--- config.mk ---
export PLATFORM = asap7
export DESIGN_NAME = optical_nxn_xbar_cfg_ctrl
export DESIGN_NICKNAME = d
export VERILOG_FILES = /design/src/rtl/optical_nxn_xbar_cfg_ctrl.sv
export SDC_FILE = /design/constraint.sdc
export NUM_CORES = 1
export LEC_CHECK = 0
export BUFFER_PORTS_ARGS = -buffer_cell BUFx2_ASAP7_75t_R
export CAP_MARGIN = 30
export CORE_ASPECT_RATIO = 0.6
export CORE_MARGIN = 3
export CORE_UTILIZATION = 30
export CORNER = WC
export DETAILED_ROUTE_END_ITERATION = 10
export PLACE_DENSITY = 0.48
export SYNTH_ARGS = -nofsm -noshare
export SYNTH_HDL_FRONTEND = slang
export SYNTH_SLANG_ARGS = --single-unit
export TNS_END_PERCENT = 20
--- constraint.sdc ---
# times in ps, capacitances in fF
create_clock -name i_clk -period 1750 [get_ports i_clk]
set_clock_uncertainty 10 [all_clocks]
set_input_delay 262.5 -clock i_clk [delete_from_list [all_inputs] [get_ports i_clk]]
set_output_delay 262.5 -clock i_clk [all_outputs]
set_load 1 [all_outputs]
--- src/rtl/optical_nxn_xbar_cfg_ctrl.sv ---
// N-port optical crosspoint configuration controller: validates a destination permutation,
// drives BAR/CROSS crosspoints, then sequences settling and the completion handshake.
// Optional: define OPT_XBAR_SKIP_SAME_EN to complete unchanged configurations without re-driving.
module optical_nxn_xbar_cfg_ctrl #(
   parameter int   P_PORTS      = 8,
   parameter int   P_W          = $clog2(P_PORTS),
   parameter logic P_BAR        = 1'b0,
   parameter logic P_CROSS      = 1'b1,
   parameter int   P_SETTLE_CYC = 16,
   parameter int   P_TIMEOUT    = 1024
) (
   input  logic                         i_clk,
   input  logic                         i_rst_n,
   input  logic [P_PORTS*P_W-1:0]       i_req,
   input  logic                         i_req_valid,
   output logic                         o_req_ready,
   output logic [P_PORTS*P_PORTS-1:0]   o_switch_grant,
   output logic                         o_grant_valid,
   input  logic                         i_config_end,
   output logic                         o_busy,
   output logic                         o_done,
   output logic                         o_err,
   output logic [1:0]                   o_err_code
);

   localparam int C_MAX = (P_SETTLE_CYC > P_TIMEOUT) ? P_SETTLE_CYC : P_TIMEOUT;
   localparam int C_CW  = $clog2(C_MAX + 1);
   localparam logic [C_CW-1:0] C_SETTLE_LAST = C_CW'(P_SETTLE_CYC - 1);
   localparam logic [C_CW-1:0] C_TO_LAST     = C_CW'((P_TIMEOUT == 0) ? 0 : P_TIMEOUT - 1);

   typedef enum logic [2:0] {
      S_IDLE,
      S_CHECK,
      S_DRIVE,
      S_SETTLE,
      S_WAIT_END
   } state_t;

   state_t                       state;
   logic [P_PORTS*P_W-1:0]       req_q;
   logic [C_CW-1:0]              cnt;
   logic [P_PORTS*P_PORTS-1:0]   mat;
   logic [P_PORTS-1:0]           used;
   logic                         conflict;
   logic [P_W-1:0]               dest;

   // Matrix and column-conflict flag from the latched request; an output already
   // claimed by a lower-numbered input marks a duplicate destination.
   always_comb begin
      mat      = {(P_PORTS*P_PORTS){P_BAR}};
      used     = '0;
      conflict = 1'b0;
      dest     = '0;
      for (int unsigned i = 0; i < P_PORTS; i++) begin
         dest = req_q[i*P_W +: P_W];
         if (used[dest]) conflict = 1'b1;
         used[dest] = 1'b1;
         mat[i*P_PORTS + 32'(dest)] = P_CROSS;
      end
   end

   always_ff @(posedge i_clk or negedge i_rst_n) begin
      if (!i_rst_n) begin
         state          <= S_IDLE;
         req_q          <= '0;
         cnt            <= '0;
         o_switch_grant <= {(P_PORTS*P_PORTS){P_BAR}};
         o_req_ready    <= 1'b1;
         o_grant_valid  <= 1'b0;
         o_busy         <= 1'b0;
         o_done         <= 1'b0;
         o_err          <= 1'b0;
         o_err_code     <= 2'b00;
      end else begin
         o_grant_valid <= 1'b0;
         o_done        <= 1'b0;
         o_err         <= 1'b0;
         o_err_code    <= 2'b00;
         case (state)
            S_IDLE: begin
               if (i_req_valid && o_req_ready) begin
                  req_q       <= i_req;
                  state       <= S_CHECK;
                  o_req_ready <= 1'b0;
                  o_busy      <= 1'b1;
               end
            end
            S_CHECK: begin
               if (conflict) begin
                  o_err       <= 1'b1;
                  o_err_code  <= 2'b01;
                  state       <= S_IDLE;
                  o_req_ready <= 1'b1;
                  o_busy      <= 1'b0;
               end
`ifdef OPT_XBAR_SKIP_SAME_EN
               else if (mat == o_switch_grant) begin
                  o_done      <= 1'b1;
                  state       <= S_IDLE;
                  o_req_ready <= 1'b1;
                  o_busy      <= 1'b0;
               end
`endif
               else begin
                  o_switch_grant <= mat;
                  o_grant_valid  <= 1'b1;
                  state          <= S_DRIVE;
               end
            end
            S_DRIVE: begin
               cnt   <= '0;
               state <= S_SETTLE;
            end
            S_SETTLE: begin
               if (cnt == C_SETTLE_LAST) begin
                  cnt   <= '0;
                  state <= S_WAIT_END;
               end else begin
                  cnt <= cnt + C_CW'(1);
               end
            end
            S_WAIT_END: begin
               if (i_config_end) begin
                  o_done      <= 1'b1;
                  state       <= S_IDLE;
                  o_req_ready <= 1'b1;
                  o_busy      <= 1'b0;
               end else if (P_TIMEOUT != 0 && cnt == C_TO_LAST) begin
                  o_err       <= 1'b1;
                  o_err_code  <= 2'b10;
                  state       <= S_IDLE;
                  o_req_ready <= 1'b1;
                  o_busy      <= 1'b0;
               end else if (P_TIMEOUT != 0) begin
                  cnt <= cnt + C_CW'(1);
               end
            end
            default: begin
               state       <= S_IDLE;
               o_req_ready <= 1'b1;
               o_busy      <= 1'b0;
            end
         endcase
      end
   end

endmodule

# ---- After elaboration in Yosys (flattened, before gate mapping)
# Memories as Yosys holds them, arrays and structs flattened.
# Cells that the tools add are included.
dict set report op_classes {
  addsub 8
  n_lt_le_gt_ge 31
  eq_ne 12
  n_mux 85
  bitwise_logic 15
  reduce_logical 24
}
# cell n
set op_table {}
lappend op_table {{bitwise OR 64 bit} 6}
lappend op_table {{bitwise OR 8 x 64 -> 64 bit} 1}
lappend op_table {{bitwise OR 8 bit} 6}
lappend op_table {{2-to-1 mux 1 bit} 47}
lappend op_table {{demux 1 bit (select 6 bit)} 7}
lappend op_table {{2-to-1 mux 11 bit} 3}
lappend op_table {{case mux 11 bit (3 select lines)} 1}
lappend op_table {{less-than comparator 3 x 4 -> 1 bit, second input constant} 8}
lappend op_table {{adder 6 x 3 -> 7 bit, first input constant} 4}
lappend op_table {{>= comparator 7 x 1 -> 1 bit, second input constant} 4}
lappend op_table {{less-than comparator 7 bit, second input constant} 4}
lappend op_table {{demux 1 bit (select 3 bit)} 8}
lappend op_table {{>= comparator 3 x 1 -> 1 bit, second input constant} 8}
lappend op_table {{binary-select mux 1 bit (select 3 bit)} 7}
lappend op_table {{logical AND 1 bit} 16}
lappend op_table {{case mux 3 bit (5 select lines)} 1}
lappend op_table {{less-than comparator 6 x 7 -> 1 bit, second input constant} 2}
lappend op_table {{adder 5 x 3 -> 6 bit, first input constant} 2}
lappend op_table {{>= comparator 6 x 1 -> 1 bit, second input constant} 2}
lappend op_table {{2-to-1 mux 3 bit} 4}
lappend op_table {{adder 11 x 1 -> 11 bit, second input constant} 1}
lappend op_table {{== test 11 x 10 -> 1 bit, second input constant} 1}
lappend op_table {{== test 11 x 4 -> 1 bit, second input constant} 1}
lappend op_table {{inequality test 2 bit, second input constant} 5}
lappend op_table {{19 further kinds} 26}
dict set report totals {
  reg_bits 109
  mem_bits_ro 8
  in_bits 28
  n_memories 1
}
# memory depth word_bits rd rd_ports_with_merged_regs write_ports line_no
set mem_list {}
lappend mem_list {{(no name shown)} 8 1 1 0 0 56} ;# if (used[dest]) conflict = 1'b1;

# ---- Longest topological paths before layout
# Gate-level depths: netlist of run 1.
dict set report logic_depth {
  depth_word 15
  depth_mapped 11
}

# ---- Worst setup path before layout of run 1
# OpenSTA, ideal clock, no wires.
dict set report synth_timing {
  kind {reg2reg}
  startpoint {reg req_q[12]}
  endpoint {reg o_switch_grant[60]}
  setup_time_ps 34.6
  arrival_ps 545.7
  required_ps 1705.4
  setup_slack_ps 1159.6
  stages_incl_launch_ff 11
  path_buffers 2
  synth_period_minus_slack_ps 590.4
  cell_sequence {DFFASRHQNx1 INVx1 OR3x1 AND5x1 AND4x1 NOR3x1 AOI21x1 BUFx3 BUFx6f AND4x1 AO21x1}
}
dict set report synth_via {
  elab_chain_cells 12
  word_cells_on_any_way 32
  cone_classes {add/sub: 1; order compare: 4; mux: 16; bitwise: 8; reduce/logical: 3}
}
# element line_no
set synth_rtl {}
lappend synth_rtl {{start: declaration} 40} ;# logic [P_PORTS*P_W-1:0] req_q;
lappend synth_rtl {{start signal: assignment} 82} ;# req_q <= i_req;
lappend synth_rtl {{parallel branches: the longest is 12 deep, another holds adder 6 x 3 -> 7 bit} -}
lappend synth_rtl {{end signal: assignment} 67} ;# o_switch_grant <= {(P_PORTS*P_PORTS){P_BAR}};
lappend synth_rtl {{end signal: assignment} 105} ;# o_switch_grant <= mat;
lappend synth_rtl {{end: declaration} 17} ;# output logic [P_PORTS*P_PORTS-1:0] o_switch_grant,
# Several ways; the timed one is not identified. The select of a mux whose other input is x is not followed.
# A chain may end at the register's enable or synchronous reset.

# ---- Worst setup path in the final report of run 1
dict set report layout_timing {
  startpoint {reg req_q[1]}
  endpoint {reg o_switch_grant[59]}
}
dict set report layout_via {
  elab_chain_cells 15
  word_cells_on_any_way 37
  cone_classes {order compare: 2; mux: 25; bitwise: 7; reduce/logical: 2; memory: 1}
}
# element line_no
set layout_rtl {}
lappend layout_rtl {{less-than comparator 3 x 4 -> 1 bit (implied by the code) or >= comparator 3 x 1 -> 1 bit (tied branches)} 57} ;# used[dest] = 1'b1;
lappend layout_rtl {{logical AND 1 bit (implied by the code)} 57}
lappend layout_rtl {{2-to-1 mux 1 bit (implied by the code)} 57}
lappend layout_rtl {{demux 1 bit (select 3 bit)} 57}
lappend layout_rtl {{binary-select mux 1 bit (select 3 bit) or bitwise OR 8 bit (tied branches)} -}
lappend layout_rtl {{2-to-1 mux 1 bit (implied by the code) (tied with other cells)} 56}
lappend layout_rtl {{2-to-1 mux 1 bit (tied with other cells) (4 in series)} 56}
lappend layout_rtl {{2-to-1 mux 1 bit or binary-select mux 1 bit (select 3 bit) (tied branches)} 56}
lappend layout_rtl {{2-to-1 mux 1 bit} 56}
lappend layout_rtl {{2-to-1 mux 1 bit *} 56}
lappend layout_rtl {{inverter 1 bit (no line) *} -}
lappend layout_rtl {{AND reduction 2 bit (no line) *} -}
# Every way passes the cells marked *; elsewhere a longest branch is shown, timed or not. The select of a mux whose other input is x is not followed.

==> results of run 1 <==
power by group:
part / switching, mW / total, mW / internal (mW) / leakage [nW]
clock: 0.0201 / 0.0403 / 0.0201 / 47.2
sequential: 0.0281 / 0.103 / 0.0746 / 212
combinational: 0.0851 / 0.151 / 0.0645 / 946
total: 0.133 / 0.294 / 0.159 / 1200
per-layer routing:
layer  vias up  part of all wire, %  track usage, %
M1        2690                    -               -
M2        4126                   46            14.1
M3         495                   38            8.25
M4          77                   12            2.85
M5           0                  4.2            1.54
M6           0                    0               0
M7           -                    0               0
area by class of cell:
| type | instances | area share, % |
|---|---|---|
| Multi-Input combinational cell | 414 | 39.1 |
| Sequential cell | 109 | 38.5 |
| Timing Repair Buffer | 106 | 7.27 |
| Inverter | 129 | 5.42 |
| Tie cell | 109 | 4.44 |
| Tap cell | 100 | 2.72 |
| Clock buffer | 12 | 2.04 |
| Clock inverter | 3 | 0.462 |
worst max-delay path: stages, from the launching register on:
cell and delay, ps:
DFFASRHQNx1 151, INVx1 55, OA33x2 86, AND3x1 38, AO33x2 63, OR4x1 58, AND4x2 84, NAND3x2 141
BUFx2 123, AO21x1 50
Yosys cell counts:
cell type | n | area share, %
AND4x2 | 1 | 0.12
BUFx3 | 12 | 1.1
NAND3x2 | 1 | 0.30
INVx2 | 10 | 0.61
OAI21x1 | 2 | 0.24
NOR3x1 | 3 | 0.50
AO22x1 | 1 | 0.14
BUFx12f | 9 | 2.5
AO221x1 | 2 | 0.30
INVx3 | 1 | 0.076
AO21x1 | 47 | 4.3
AND4x1 | 80 | 8.5
NOR2x1 | 16 | 1.5
OA31x2 | 1 | 0.23
TIEHIx1 | 1 | 0.046
AOI21x1 | 61 | 7.4
AO32x1 | 11 | 1.3
OA211x2 | 2 | 0.24
OR5x1 | 3 | 0.36
OA33x2 | 3 | 0.46
OA21x2 | 4 | 0.42
AO21x2 | 3 | 0.32
AND3x1 | 45 | 4.1
AO221x2 | 1 | 0.17
XOR2x2 | 3 | 0.50
NAND3x1 | 2 | 0.33
BUFx6f | 14 | 2.1
OR4x1 | 6 | 0.64
AO33x2 | 3 | 0.46
AND2x2 | 31 | 2.8
BUFx2 | 21 | 1.6
AOI22x1 | 3 | 0.46
DFFASRHQNx1 | 109 | 43
NAND2x1 | 13 | 1.2
OR2x2 | 4 | 0.36
INVx1 | 118 | 5.4
AND5x1 | 13 | 1.6
OR3x1 | 49 | 4.5
sequential cells by signal, summed over array words and instances, names as in the netlist:
register,cells
o_switch_grant,64
req_q,24
cnt,11
state,3
o_err_code,2
o_busy,1
o_done,1
o_err,1
o_grant_valid,1
o_req_ready,1
through the flow:
step	total power, mW	utilization, %	hold WS [ps]	cells	setup WS, ps
final	0.294	34.5	74.1	982	845
after global routing	0.308	34.5	76.2	982	806
after floorplan	0.244	-	71.1	817	1160
after CTS	0.295	34.5	74.9	982	852
after detailed placement	0.255	33.6	75.0	967	856
after global placement	0.255	33.6	74.7	967	866
worst max-delay path by stage:
stage / endpoint / start / cells after the start / slack [ps]
2_1_floorplan: o_switch_grant[60] / req_q[12] / 10 / 1160
3_3_place_gp: o_switch_grant[59] / req_q[1] / 9 / 866
3_5_place_dp: o_switch_grant[59] / req_q[1] / 9 / 856
4_1_cts: o_switch_grant[59] / req_q[1] / 9 / 852
5_1_grt: o_switch_grant[59] / req_q[1] / 9 / 806
6_report: o_switch_grant[59] / req_q[1] / 9 / 845
cells by family (layout without fill, tap and decap cells):
family / count (synthesis) / count (layout) / share of synthesized area, %
xor+xnor: 3 / 3 / 0.501
buf+inv: 185 / 250 / 13.3
compound gates: 144 / 144 / 16.4
other cells: 1 / 109 / 0.0455
flops: 109 / 109 / 43.0
simple gates: 267 / 267 / 26.7
==> run_results.csv, run 1 <==
group,metric,value,unit
status,status,"finished clean",
detailed_routing,first_pass_iters,4,
cells_and_area,seqCellArea,41.3,um^2
sta,period_minus_slack,905,ps
hold_path,hold_class,"reg -> reg",
yosys,synth_cells,709,
critical_path,reg2reg_to,"o_switch_grant[59]",
detailed_routing,vias,7388,
cells_and_area,layout_common_cells,"INVx1 (118), DFFASRHQNx1 (109), TIEHIx1 (109), BUFx2 (103), AND4x1 (80)",
cells_and_area,fin_area,107,um^2
critical_path,critPathMaxFanout,30,
global_route,grt_max_degree,67,
global_route,globalRouteTotalUtil,5.42,%
yosys,synth-seq-cells,109,
floorplan,fp.coreArea,311,um^2
clock_tree,cts_buffer_depth,2,
cells_and_area,final_common_cell,"INVx1",
detailed_routing,drt_iter0_drc,224,
floorplan,die_h,19.9,um
clock_tree,ctsHoldBuffers,0,
yosys,synth.distinct_cells,38,
floorplan,rows,50,
critical_path,required,1795,ps
yosys,synth.avg_cell_area,0.136,um^2
critical_path,ff2ff_path_depth,9,
sta,rsz0062_at_grt,"no",
cells_and_area,nets,906,
cells_and_area,drive_above_1_share,21.4,%
placed_design,place_hpwl,2.01,mm
clock_tree,clkLatencyLatePin,84,ps
hold_path,min-delay-start,"o_switch_grant[13]",
placed_design,portBuffers,98,
clock_tree,cts_sinks,109,
floorplan,io_pins,99,
flow_run,drv_cap,0,
detailed_routing,drc_errors,0,
pwr,ir_drop,1100,uV
sta,tns,0,ps
yosys,ys_seq_area_share,43.0,%
detailed_routing,postRouteAntennaNets,0,
clock_tree,cts_buffers,9,
sta,slew-limit-headroom,26.7,%
floorplan,die_x,29.1,um
hold_path,holdPathStages,1,
critical_path,end_kind,"flip-flop",
cells_and_area,diodes,0,
floorplan,dieArea,578,um^2
placed_design,globalplace.congestion,0.575,
global_route,grt_overflow,0,
critical_path,cp-start-kind,"flip-flop",
yosys,syn_area,96.1,um^2
detailed_routing,wl_m3,999,um
critical_path,timing.rr.start,"req_q[1]",
clock_tree,post-cts-setup-buffers,0,
sta,worst_pin_slew,234,ps
sta,slew_violations,0,
detailed_routing,avgViaCountPerCell,7.52,
hold_path,hold-path-endpoint,"o_switch_grant[13]",
detailed_routing,post_drt_wl_per_cell,2.69,um
detailed_routing,m2_length,1.23,mm
pwr,powerDensity,2740,nW/um^2
critical_path,worstSetupPathType,"reg -> reg",
global_route,grt_pass1_wl,3.89,mm
clock_tree,h-tree-depth,3,
global_route,grt_pass1_vias,6265,
clock_tree,clk_pin_slew_worst_paths,30,ps
sta,max_freq,1.11,GHz
sta,period_share,51.7,%
sta,hold_violations,0,
detailed_routing,wl,2.64,mm
clock_tree,cts-root-buf,"BUFx8",
placed_design,dpl_cell_area,105,um^2
cells_and_area,fill_cells,1608,
detailed_routing,route.m4.wl,306,um
floorplan,initial_core_util,30.9,%
clock_tree,cts_resized,0,
sta,setup_viol,0,
cells_and_area,area_delta_synth_final,11.6,%
yosys,yosys_warnings,1,
cells_and_area,multi_input_area,42.0,um^2
critical_path,crit_arrival,950,ps
critical_path,reg2reg_slack,845,ps
pwr,p_leak,1200,nW
clock_tree,cts_tree,"done",
Power figures use the tool's default switching activity.
==> inputs of run 2 (changes only) <==
- clock period: 1750 -> 890 ps (I/O delays scaled with it)
==> run_results.csv, run 2 (synthesis results as in run 1) <==
group,metric,value,unit
sta,setup_viol,0,
detailed_routing,post_drt_wl_per_cell,2.76,um
floorplan,dieArea,578,um^2
clock_tree,cts-root-buf,"BUFx8",
cells_and_area,reg_top3,"o_switch_grant: 64 flops, req_q: 24 flops, cnt: 11 flops",
floorplan,die_x,29.1,um
critical_path,worstSetupPathType,"reg -> reg",
sta,slew-limit-headroom,24.7,%
clock_tree,cts_resized,0,
status,status,"finished clean",
cells_and_area,regMostFlops,"o_switch_grant",
sta,max_freq,1.30,GHz
sta,slew_violations,0,
clock_tree,cts_buffer_depth,2,
placed_design,place_hpwl,2.03,mm
sta,period_minus_slack,767,ps
global_route,globalRouteTotalUtil,5.49,%
detailed_routing,avgViaCountPerCell,7.63,
detailed_routing,postRouteAntennaNets,0,
cells_and_area,area_delta_synth_final,11.4,%
sta,fin_hold_ws,57.5,ps
sta,worst_pin_slew,241,ps
cells_and_area,largest_reg_flops,64,
placed_design,globalplace.congestion,0.567,
cells_and_area,fin_util,34.4,%
detailed_routing,drt_iter0_drc,336,
critical_path,crit_arrival,813,ps
placed_design,portBuffers,98,
placed_design,post-place-cells,968,
clock_tree,h-tree-depth,3,
floorplan,rows,50,
detailed_routing,vias,7490,
critical_path,critPathMaxFanout,66,
hold_path,hold_class,"in -> async",
pwr,powerDensity,5350,nW/um^2
clock_tree,cts_sinks,109,
detailed_routing,wl,2.71,mm
global_route,grt_overflow,0,
pwr,ir_drop,2360,uV
critical_path,required,936,ps
sta,rsz0062_at_grt,"no",
clock_tree,post-cts-setup-buffers,0,
floorplan,die_h,19.9,um
detailed_routing,first_pass_iters,4,
floorplan,initial_core_util,30.9,%
global_route,grt_pass1_wl,3.91,mm
clock_tree,cts_buffers,9,
cells_and_area,drive_above_1_share,21.4,%
clock_tree,clk_pin_slew_worst_paths,29,ps
cells_and_area,diodes,0,
clock_tree,ctsHoldBuffers,0,
pwr,p_leak,1210,nW
cells_and_area,final_common_cell,"INVx1",
clock_tree,cts_tree,"done",
global_route,grt_max_degree,67,
critical_path,end_kind,"flip-flop",
detailed_routing,drc_errors,0,
cells_and_area,final_cells,982,
sta,hold_violations,0,
flow_run,drv_cap,0,
clock_tree,clkLatencyLatePin,85,ps
floorplan,io_pins,99,
sta,period_share,86.2,%
cells_and_area,nets,907,
global_route,grt_pass1_vias,6064,
critical_path,cp-start-kind,"flip-flop",
sta,tns,0,ps
floorplan,fp.coreArea,311,um^2
cells_and_area,layout_common_cells,"INVx1 (118), DFFASRHQNx1 (109), TIEHIx1 (109), BUFx2 (100), AND4x1 (80)",
==> run 2: critical path: stages, from the launching register on <==
cell and delay, ps:
DFFASRHQNx1 154, INVx1 56, OR3x1 56, AND5x1 71, AO32x1 45, OR4x1 28, AND4x2 64, BUFx3 124
AND5x1 94, AO21x2 28
==> run 2: final cells by class <==
cell class,count,area [um^2]
tap,100,2.92
clock inverter,3,0.262
multi-input combinational,414,42.0
timing repair buffer,107,8.11
sequential,109,41.3
clock buffer,11,1.92
fill,1599,204
tie,109,4.77
inverter,129,5.82
==> run 2: layer usage <==
metal	routed length [um]	vias up	track usage (%)
M2	1290	4254	14.7
M1	-	2691	-
M4	302	72	2.99
M5	89	0	1.34
M3	1030	473	8.06
M6	0	0	0
M7	0	-	0
==> run 2: where the power goes <==
part           internal [mW]  total [mW]  switching (mW)
Clock                 0.0342      0.0735          0.0392
Combinational          0.129       0.297           0.168
Sequential             0.147       0.202          0.0549
==> run 2: worst paths after layout <==
path | cells past startpoint | end | slack [ps] | startpoint
max | 9 | o_switch_grant[58] | 123 | req_q[5]
min | 1 | o_switch_grant[24] | 58 | i_rst_n
max reg2reg | 9 | o_switch_grant[58] | 123 | req_q[5]
min reg2reg | 1 | o_switch_grant[21] | 74 | o_switch_grant[21]
max in group asynchronous | 2 | req_q[17] | 615 | i_rst_n
min in group i_clk | 2 | o_done | 65 | i_config_end
==> run 2: stage by stage <==
step | worst slack (ps) | instance area, um^2 | total power [mW]
floorplan | 300 | 101 | 0.478
global placement | 142 | 105 | 0.502
detailed placement | 135 | 105 | 0.501
CTS | 133 | 107 | 0.575
global route | 99.2 | 107 | 0.599
finish | 123 | 107 | 0.573
==> inputs of run 3 (changes only) <==
- RECOVER_POWER: unset -> 50
==> run_results.csv, run 3 (synthesis results as in run 1) <==
group,metric,value,unit
cells_and_area,largest_reg_flops,64,
pwr,ir_drop,2350,uV
pwr,p_int,0.309,mW
cells_and_area,final_common_cell,"INVx1",
detailed_routing,m2_length,1.28,mm
detailed_routing,first_pass_iters,4,
pwr,power.total,0.572,mW
cells_and_area,reg_top3,"o_switch_grant: 64 flops, req_q: 24 flops, cnt: 11 flops",
status,status,"finished, violations left",
detailed_routing,wl,2.71,mm
floorplan,fp.coreArea,311,um^2
pwr,p_sw_share,45.7,%
clock_tree,cts_tree,"done",
pwr,pwr-share-seq,35.3,%
cells_and_area,diodes,0,
cells_and_area,drive_above_1_share,21.4,%
critical_path,worstSetupPathType,"reg -> reg",
critical_path,critPathBufInv,2,
detailed_routing,post_drt_wl_per_cell,2.76,um
critical_path,cpMostUsedCell,"AND5x1",
detailed_routing,highest_layer,"M5",
clock_tree,post-cts-setup-buffers,0,
placed_design,dpl_cell_area,105,um^2
global_route,grt_pass1_vias,6064,
global_route,grt_pass1_wl,3.91,mm
cells_and_area,regMostFlops,"o_switch_grant",
detailed_routing,vias,7482,
floorplan,io_pins,99,
sta,hold_violations,0,
sta,rsz0062_at_grt,"no",
critical_path,required,935,ps
status,violations,"max-slew violations",
floorplan,dieArea,578,um^2
flow_run,drv_cap,0,
cells_and_area,fill_cells,1601,
pwr,combPwrFrac,51.9,%
clock_tree,cts_sinks,109,
detailed_routing,wl_m3,1.03,mm
sta,period_minus_slack,768,ps
cells_and_area,area_delta_synth_final,11.3,%
global_route,globalRouteTotalUtil,5.49,%
clock_tree,ctsHoldBuffers,0,
clock_tree,cts_buffers,9,
cells_and_area,layout_common_cells,"INVx1 (118), DFFASRHQNx1 (109), TIEHIx1 (109), BUFx2 (102), AND4x1 (80)",
placed_design,place_hpwl,2.03,mm
critical_path,crit_chain,"INVx1 -> OR3x1 -> AND5x1 -> AO32x1 -> OR4x1 -> AND4x2 -> BUFx3 -> AND5x1 -> AO21x2",
floorplan,rows,50,
floorplan,die_x,29.1,um
pwr,powerDensity,5350,nW/um^2
sta,fin_hold_ws,66.2,ps
clock_tree,h-tree-depth,3,
clock_tree,cts_resized,0,
clock_tree,clk_pin_slew_worst_paths,29,ps
critical_path,crit_slowest_cell,"DFFASRHQNx1",
detailed_routing,drt_iter0_drc,324,
critical_path,critPathMaxStageDelay,151,ps
global_route,grt_max_degree,67,
sta,period_share,86.3,%
sta,tns,0,ps
sta,worst_pin_slew,444,ps
clock_tree,cts-root-buf,"BUFx8",
hold_path,hold_class,"in -> reg",
sta,slew-limit-headroom,-38.8,%
cells_and_area,fin_area,107,um^2
pwr,p_leak,1210,nW
floorplan,die_h,19.9,um
sta,max_freq,1.30,GHz
cells_and_area,nets,907,
sta,slew_violations,112,
placed_design,portBuffers,98,
critical_path,crit_family,"simple AND/OR/NAND/NOR gates",
critical_path,critPathMaxFanout,66,
detailed_routing,route.m4.wl,308,um
critical_path,cp-start-kind,"flip-flop",
pwr,switching_power,0.261,mW
detailed_routing,postRouteAntennaNets,0,
critical_path,end_kind,"flip-flop",
clock_tree,clkLatencyLatePin,85,ps
floorplan,initial_core_util,30.9,%
detailed_routing,drc_errors,0,
global_route,grt_overflow,0,
cells_and_area,fin_util,34.4,%
pwr,clkPwrFrac,12.8,%
sta,setup_viol,0,
placed_design,globalplace.congestion,0.567,
detailed_routing,avgViaCountPerCell,7.62,
critical_path,crit_arrival,814,ps
clock_tree,cts_buffer_depth,2,
## run 3: cell count changes in the layout (fill, tap and decap cells not counted)
cell,change
BUFx2,+2
BUFx5,-2
## run 3: layout make-up
type                    instances  area (um^2)  area share [%]
clock buffers                  11         1.92            1.80
inverters                     129         5.82            5.44
tie cells                     109         4.77            4.46
well taps                     100         2.92            2.73
clock inverters                 3        0.262           0.245
multi-input cells             414         42.0            39.2
repair buffers                107         8.02            7.50
flip-flops and latches        109         41.3            38.6
## run 3: worst paths after layout
path | startpoint | to | slack (ps) | cells past startpoint
setup reg to reg | req_q[1] | o_switch_grant[58] | 122 | 9
hold / removal | i_config_end | o_done | 66 | 2
min in group asynchronous | i_rst_n | o_switch_grant[23] | 130 | 1
max in group asynchronous | i_rst_n | req_q[15] | 413 | 2
setup / recovery | req_q[1] | o_switch_grant[58] | 122 | 9
hold reg to reg | o_switch_grant[47] | o_switch_grant[47] | 74 | 1
## run 3: per-layer routing
layer / vias up / track usage (%)
M7: - / 0
M3: 472 / 8.06
M5: 0 / 1.34
M1: 2691 / -
M4: 75 / 2.99
M2: 4244 / 14.7
M6: 0 / 0
## run 3: worst reg2reg max path: stages, from the launching register on
cell and delay, ps:
DFFASRHQNx1 151, INVx1 59, OR3x1 55, AND5x1 74
AO32x1 46, OR4x1 28, AND4x2 64, BUFx3 124
AND5x1 102, AO21x2 27
## run 3: power groups by stage
| stage | clock network (mW) | registers [mW] | logic (mW) |
|---|---|---|---|
| 2_1_floorplan | 0 | 0.178 | 0.300 |
| 3_3_place_gp | 0 | 0.204 | 0.299 |
| 3_5_place_dp | 0 | 0.204 | 0.297 |
| 4_1_cts | 0.0754 | 0.201 | 0.298 |
| 5_1_grt | 0.0784 | 0.206 | 0.314 |
| 6_report | 0.0732 | 0.202 | 0.297 |
## run 3: stage by stage
stage                     setup slack (ps)  cells
after global placement                 142    968
after global routing                  99.2    982
final                                  122    982
after CTS                              133    982
after detailed placement               135    968
after floorplan                        300    817
